$ cat src/rtl/blink_pkg.sv
// Shared types and helpers for the blink generator / blink meter pair.
package blink_pkg;

  typedef enum logic [1:0] {
    S_SYNC,
    S_HIGH,
    S_LOW,
    S_TIMEOUT
  } meter_state_t;

  // Divide first so large clock rates times long intervals stay inside 32 bits.
  function automatic int ms_to_ticks(input int f_clk, input int ms);
    return (f_clk / 1000) * ms;
  endfunction

  localparam int DEFAULT_F_CLK_HZ = 25_000_000;

endpackage

$ cat src/rtl/sync_edge.sv
// Synchronizer chain plus previous-level flop; reports the synchronized level and its edges.
module sync_edge #(
  parameter int SYNC_STAGES = 2
) (
  input  logic clk,
  input  logic rst,
  input  logic din,
  output logic level,
  output logic rise,
  output logic fall
);

  localparam int FILL_MAX = SYNC_STAGES + 1;
  localparam int FW       = $clog2(FILL_MAX + 1);

  logic [SYNC_STAGES-1:0] sync_q;
  logic                   prev;
  logic [FW-1:0]          fill;
  logic                   primed;

  // Edges stay masked until the chain and prev have refilled after reset, so a wave
  // already high at reset release is not mistaken for a fresh rise.
  always_ff @(posedge clk) begin
    if (rst) begin
      sync_q <= '0;
      prev   <= 1'b0;
      fill   <= '0;
    end else begin
      sync_q <= {sync_q[SYNC_STAGES-2:0], din};
      prev   <= sync_q[SYNC_STAGES-1];
      if (fill != FW'(FILL_MAX)) fill <= fill + 1'b1;
    end
  end

  assign primed = (fill == FW'(FILL_MAX));
  assign level  = sync_q[SYNC_STAGES-1];
  assign rise   = primed &  level & ~prev;
  assign fall   = primed & ~level &  prev;

endmodule

$ cat src/rtl/blink_meter.sv
// Measures high time, low time and period of an asynchronous square wave in whole ms,
// and flags loss of signal when no edge arrives for TIMEOUT_MS.
module blink_meter
  import blink_pkg::*;
#(
  parameter int F_CLK_HZ    = DEFAULT_F_CLK_HZ,
  parameter int MS_W        = 16,
  parameter int TIMEOUT_MS  = 5000,
  parameter int SYNC_STAGES = 2
) (
  input  logic            clk,
  input  logic            rst,
  input  logic            wave_in,
  output logic [MS_W-1:0] on_ms,
  output logic [MS_W-1:0] off_ms,
  output logic [MS_W:0]   period_ms,
  output logic            meas_valid,
  output logic            locked,
  output logic            timeout,
  output logic [2:0]      meas_cnt
);

  localparam int              TICKS_PER_MS = ms_to_ticks(F_CLK_HZ, 1);
  localparam int              PW           = $clog2(TICKS_PER_MS);
  localparam logic [MS_W-1:0] SEG_MAX      = '1;
  localparam logic [MS_W-1:0] TIMEOUT_VAL  = MS_W'(TIMEOUT_MS);

  if (TICKS_PER_MS < 2) begin : g_chk_ticks
    $error("blink_meter: F_CLK_HZ must give at least 2 ticks per ms");
  end
  if (TIMEOUT_MS >= (2 ** MS_W) - 1) begin : g_chk_timeout
    $error("blink_meter: TIMEOUT_MS must be below 2**MS_W-1");
  end
  if (SYNC_STAGES < 2) begin : g_chk_sync
    $error("blink_meter: SYNC_STAGES must be at least 2");
  end

  logic            wave_s, rise, fall, any_edge;
  logic [PW-1:0]   presc, presc_now;
  logic            ms_tick;
  logic [MS_W-1:0] seg_ms, high_lat;
  meter_state_t    state, state_next;
  logic            load_high, load_meas, set_timeout, clr_timeout;

  sync_edge #(.SYNC_STAGES(SYNC_STAGES)) u_sync (
    .clk   (clk),
    .rst   (rst),
    .din   (wave_in),
    .level (wave_s),
    .rise  (rise),
    .fall  (fall)
  );

  assign any_edge = rise | fall;

  // The edge cycle itself counts as prescaler 0, so N clocks between edges read as
  // floor(N / TICKS_PER_MS) ms and an edge never coincides with a tick.
  assign presc_now = any_edge ? '0 : presc;
  assign ms_tick   = (presc_now == PW'(TICKS_PER_MS - 1));

  always_ff @(posedge clk) begin
    if (rst) begin
      presc  <= '0;
      seg_ms <= '0;
    end else begin
      presc <= ms_tick ? '0 : presc_now + 1'b1;
      if (any_edge)
        seg_ms <= '0;
      else if (ms_tick && seg_ms != SEG_MAX)
        seg_ms <= seg_ms + 1'b1;
    end
  end

  always_ff @(posedge clk) begin
    if (rst) state <= S_SYNC;
    else     state <= state_next;
  end

  always_comb begin
    state_next  = state;
    load_high   = 1'b0;
    load_meas   = 1'b0;
    set_timeout = 1'b0;
    clr_timeout = 1'b0;
    unique case (state)
      S_SYNC:    if (rise) state_next = S_HIGH;
      S_HIGH:    if (fall) begin
                   load_high  = 1'b1;
                   state_next = S_LOW;
                 end
      S_LOW:     if (any_edge && wave_s) begin
                   load_meas  = 1'b1;
                   state_next = S_HIGH;
                 end
      S_TIMEOUT: if (rise) begin
                   clr_timeout = 1'b1;
                   state_next  = S_HIGH;
                 end
      default:   state_next = S_SYNC;
    endcase
    // An edge arriving in the same cycle keeps the measurement alive.
    if (state != S_TIMEOUT && !any_edge && seg_ms == TIMEOUT_VAL) begin
      state_next  = S_TIMEOUT;
      set_timeout = 1'b1;
      load_high   = 1'b0;
      load_meas   = 1'b0;
    end
  end

  always_ff @(posedge clk) begin
    if (rst) begin
      high_lat   <= '0;
      on_ms      <= '0;
      off_ms     <= '0;
      period_ms  <= '0;
      meas_valid <= 1'b0;
      locked     <= 1'b0;
      timeout    <= 1'b0;
      meas_cnt   <= '0;
    end else begin
      meas_valid <= load_meas;
      if (load_high) high_lat <= seg_ms;
      if (load_meas) begin
        on_ms     <= high_lat;
        off_ms    <= seg_ms;
        period_ms <= {1'b0, high_lat} + {1'b0, seg_ms};
        locked    <= 1'b1;
        meas_cnt  <= meas_cnt + 1'b1;
      end
      if (set_timeout) begin
        timeout <= 1'b1;
        locked  <= 1'b0;
      end else if (clr_timeout) begin
        timeout <= 1'b0;
      end
    end
  end

endmodule

$ cat config.mk
export PLATFORM = ihp-sg13g2
export DESIGN_NAME = blink_meter
export DESIGN_NICKNAME = d
export VERILOG_FILES = /design/src/rtl/blink_pkg.sv /design/src/rtl/sync_edge.sv /design/src/rtl/blink_meter.sv
export SDC_FILE = /design/constraint.sdc
export NUM_CORES = 1
export LEC_CHECK = 0
export ABC_AREA = 1
export BUFFER_PORTS_ARGS = -buffer_cell sg13g2_buf_2
export CAP_MARGIN = 20
export CORE_ASPECT_RATIO = 0.7
export CORE_MARGIN = 25
export CORE_UTILIZATION = 54
export DETAILED_ROUTE_END_ITERATION = 10
export PLACE_DENSITY_LB_ADDON = 0.3
export REMOVE_ABC_BUFFERS = 1
export SYNTH_ARGS = -nofsm -noshare
export SYNTH_HDL_FRONTEND = slang
export SYNTH_SLANG_ARGS = --single-unit
$ cat constraint.sdc
create_clock -name clk -period 2.37 [get_ports clk]
set_input_delay 0.474 -clock clk [delete_from_list [all_inputs] [get_ports clk]]
set_output_delay 0.474 -clock clk [all_outputs]
set_load 0.005 [all_outputs]
==> summary.md <==
| Metric | Value |
|---|---|
| Max-fanout violation count | 1 |
| Share of the synthesized area in the top cell type | 54.02% |
| Worst slew margin | between 80 and 90% |
| Status | finished, violations left |
| Synth warnings | 1 |
| First-pass detailed-route iteration total | 4 |
| GR Util All Layers | 7.234% |
| F_max | approximately 510 MHz |
| PD cells | approximately 340 nW/um^2 |
| WL per Instance | 21.52 um |
| Slack of the worst reg-to-reg path | 0.40 ns |
| Avg Cell Area, Syn | around 16 um^2 |
| Longest Clk Path Bufs | 2 |
| Vias | ~4500 |
| Worst R2R Start | seg_ms[2] |
| Most frequent cells in the layout | dfrbpq_1 (109), tiehi (109), a21oi_1 (87), inv_1 (75), o21ai_1 (72) |
| CP startpoint | seg_ms[2] |
| Post-synthesis cell count | 630 |
| Cell count after placement | 800 |
| Final Core Density | around 68% |
| Io pins | 58 |
| Worst R2R End | seg_ms[12] |
| Fin. max-slew vios | 0 |
| 1st-iter DRT viols | 218 |
| Worst-path clk slew | about 0.03 ns |
| RSZ-0062 raised after global routing | no |
| Hold-fix buffers at CTS | 0 |
| Total negative slack | 0 ns |
| Setup WS pre-CTS | a little over 0.4 ns |
| Max IR drop VDD | 5519 uV |
| # Post-CTS Setup Buffers | 0 |
| Area of the multi-input gates | ~3700 um^2 |
| Pin count of the biggest net entering global routing | 17 |
| Drt drc | 0 |
| Hold_sp | u_sync.sync_q[0] |
| Initial antenna violation count | 0 |
| Vert. Die Dim | 163.2 um |
| Number of global-route vias before repair | 4776 |
| Slew @ Worst Pin | 0.4873 ns |
| Placeable Area | approximately 18000 um^2 |
| Cell Rows | 29 |
| Final RePlAce weighted congestion | between 0.5 and 0.6 |
| PortBufs | 57 |
| CP Capture Type | flip-flop |
| Clock Skew | 0.008122 ns |
| Lkg Pwr | roughly 430 nW |
| DIE WIDTH | 211.7 um |
| Number of buffers created by CTS | 17 |
| Cell taking the most area after synthesis | dfrbpq_1 |
| Diode count | 0 |
| DR vias/cell | between 5 and 6 |
| Most used flip-flop cell after synthesis | dfrbpq_1 |
| Post-route clock period utilization | 83.33% |
| Layout cell share with drive strength beyond 1 | 16.22% |
| CP Data Required Time | ~2.5 ns |
| Syn-to-layout area delta | 20.61% |
| WHS Endpoint | u_sync.sync_q[1] |
| CP arrival | about 2.1 ns |
| R2R depth | 15 |
| Hold Crit Class | flip-flop to flip-flop |
| Post-synthesis sequential area ratio | about 54% |
| Final ANT Viol Nets | 0 |
| Final Critical Period | between 1.5 and 2 ns |
| Placed Instance Area | 11160 um^2 |
| Failing checks | max-fanout violations |
| Tap Cells | 0 |
| Maximum fanout along the worst path | 7 |
| Die ar. | between 30000 and 40000 um^2 |
| CP Class | flip-flop to flip-flop |
| # H-tree levels | 4 |
| Fin. Hold Viols | 0 |
| Clock sinks | between 100 and 150 |
| Worst-Skew Late Latency | ~0.30 ns |
| Cell Count, Final, Fillers Out | between 800 and 900 |
| Netlist cell types | 30 |
| Final net count | ~820 |
| Post-DP HPWL | 14.11 mm |
| Filler Cells Inserted | between 800 and 900 |
| CTS root buf | buf_8 |
| Syn Std Cell Area | just under 10000 um^2 |
| First-pass GRT wire length | roughly 29 mm |
| TritonCTS clock tree | built |
| Design area | about 12000 um^2 |
| Post-CTS sizing | 0 |
| Final WL | about 18 mm |
| Register area | approximately 5300 um^2 |
| Starting Density | between 50% and 60% |
| Max-cap violations | 0 |
| CP Launch Type | flip-flop |
| Hold depth | 1 |
| Slack of the critical path | 0.3952 ns |
| Final setup viols | 0 |
| Yosys reg bits | approximately 110 |
| Dominant cells by area after synthesis | dfrbpq_1 (54%), a21oi_1 (8.0%), o21ai_1 (6.6%), nand2_1 (4.8%), inv_1 (4.0%) |
| Total grt overflow | 0 |
-- layout make-up --
type / instances / share of cell area (%)
Multi-Input combinational cell: 407 / 31.41
Tie cell: 109 / 6.635
Clock buffer: 17 / 6.285
Sequential cell: 109 / 44.79
Clock inverter: 3 / 0.1370
Timing Repair Buffer: 95 / 6.848
Inverter: 80 / 3.896
-- where the power goes --
part	total [mW]	internal [mW]	switching, mW
clock	1.52	1.01	0.508
combinational	0.0584	0.00979	0.0486
sequential	2.50	2.50	0.00324
-- sequential cells by signal, indices dropped and copies added, names as in the netlist, 3 cells and up --
register and flops:
high_lat 16, off_ms 16, on_ms 16, period_ms 17
meas_cnt 3, presc 15, seg_ms 16
-- stage by stage --
stage / power [mW] / hold slack [ns]
global placement: 2.577 / 0.2481
detailed placement: 2.579 / 0.2555
CTS: 4.104 / 0.2640
floorplan: 2.562 / 0.2432
finish: 4.083 / 0.2608
global route: 4.186 / 0.2813
-- layer usage --
| metal | wire length [um] | track usage, % | vias up | part of all wire [%] |
|---|---|---|---|---|
| Metal5 | 0 | 0 | - | 0 |
| Metal4 | 358 | 0 | 0 | 2.0 |
| Metal3 | 8193 | 12.03 | 68 | 46 |
| Metal2 | 9098 | 17.53 | 1966 | 52 |
| Metal1 | - | - | 2420 | - |
-- Yosys cell counts (all sizes together), types with 2 or more instances --
cell type  count
dfrbpq       109
nor3          28
nand2         89
nor2          60
buf           33
xor2           8
nand3         19
xnor2          8
o21ai         72
nand2b        11
a21oi         89
and2           2
nor4           7
inv           80
nor2b          4
nand4          7
-- worst max-delay path, cell delays in order (launching register included) --
cell and delay, ns:
dfrbpq_1 0.28, inv_2 0.09, nor3_2 0.13, nand3_1 0.14, nor2_2 0.09, nand3_1 0.12
nor2_2 0.07, nand3_1 0.12, nor2_2 0.08, nand3_1 0.10, o21ai_1 0.15, buf_1 0.21
inv_8 0.06, nand2_1 0.07, inv_2 0.04, nor3_1 0.09
-- worst max-delay path by stage --
stage | to | cells after the start
floorplan | meas_cnt[2] | 9
global placement | seg_ms[13] | 15
detailed placement | seg_ms[12] | 15
CTS | seg_ms[12] | 15
global route | seg_ms[5] | 16
finish | seg_ms[12] | 15
-- cells by family (layout without fill, tap and decap cells) --
family / after synthesis / after routing / share of synthesized area [%]
flops: 109 / 109 / 54.02
other cells: 1 / 109 / 0.07342
compound gates: 162 / 162 / 15.03
simple gates: 229 / 229 / 20.50
buf+inv: 113 / 195 / 8.021
xor+xnor: 16 / 16 / 2.349
Power figures use the tool's default switching activity.
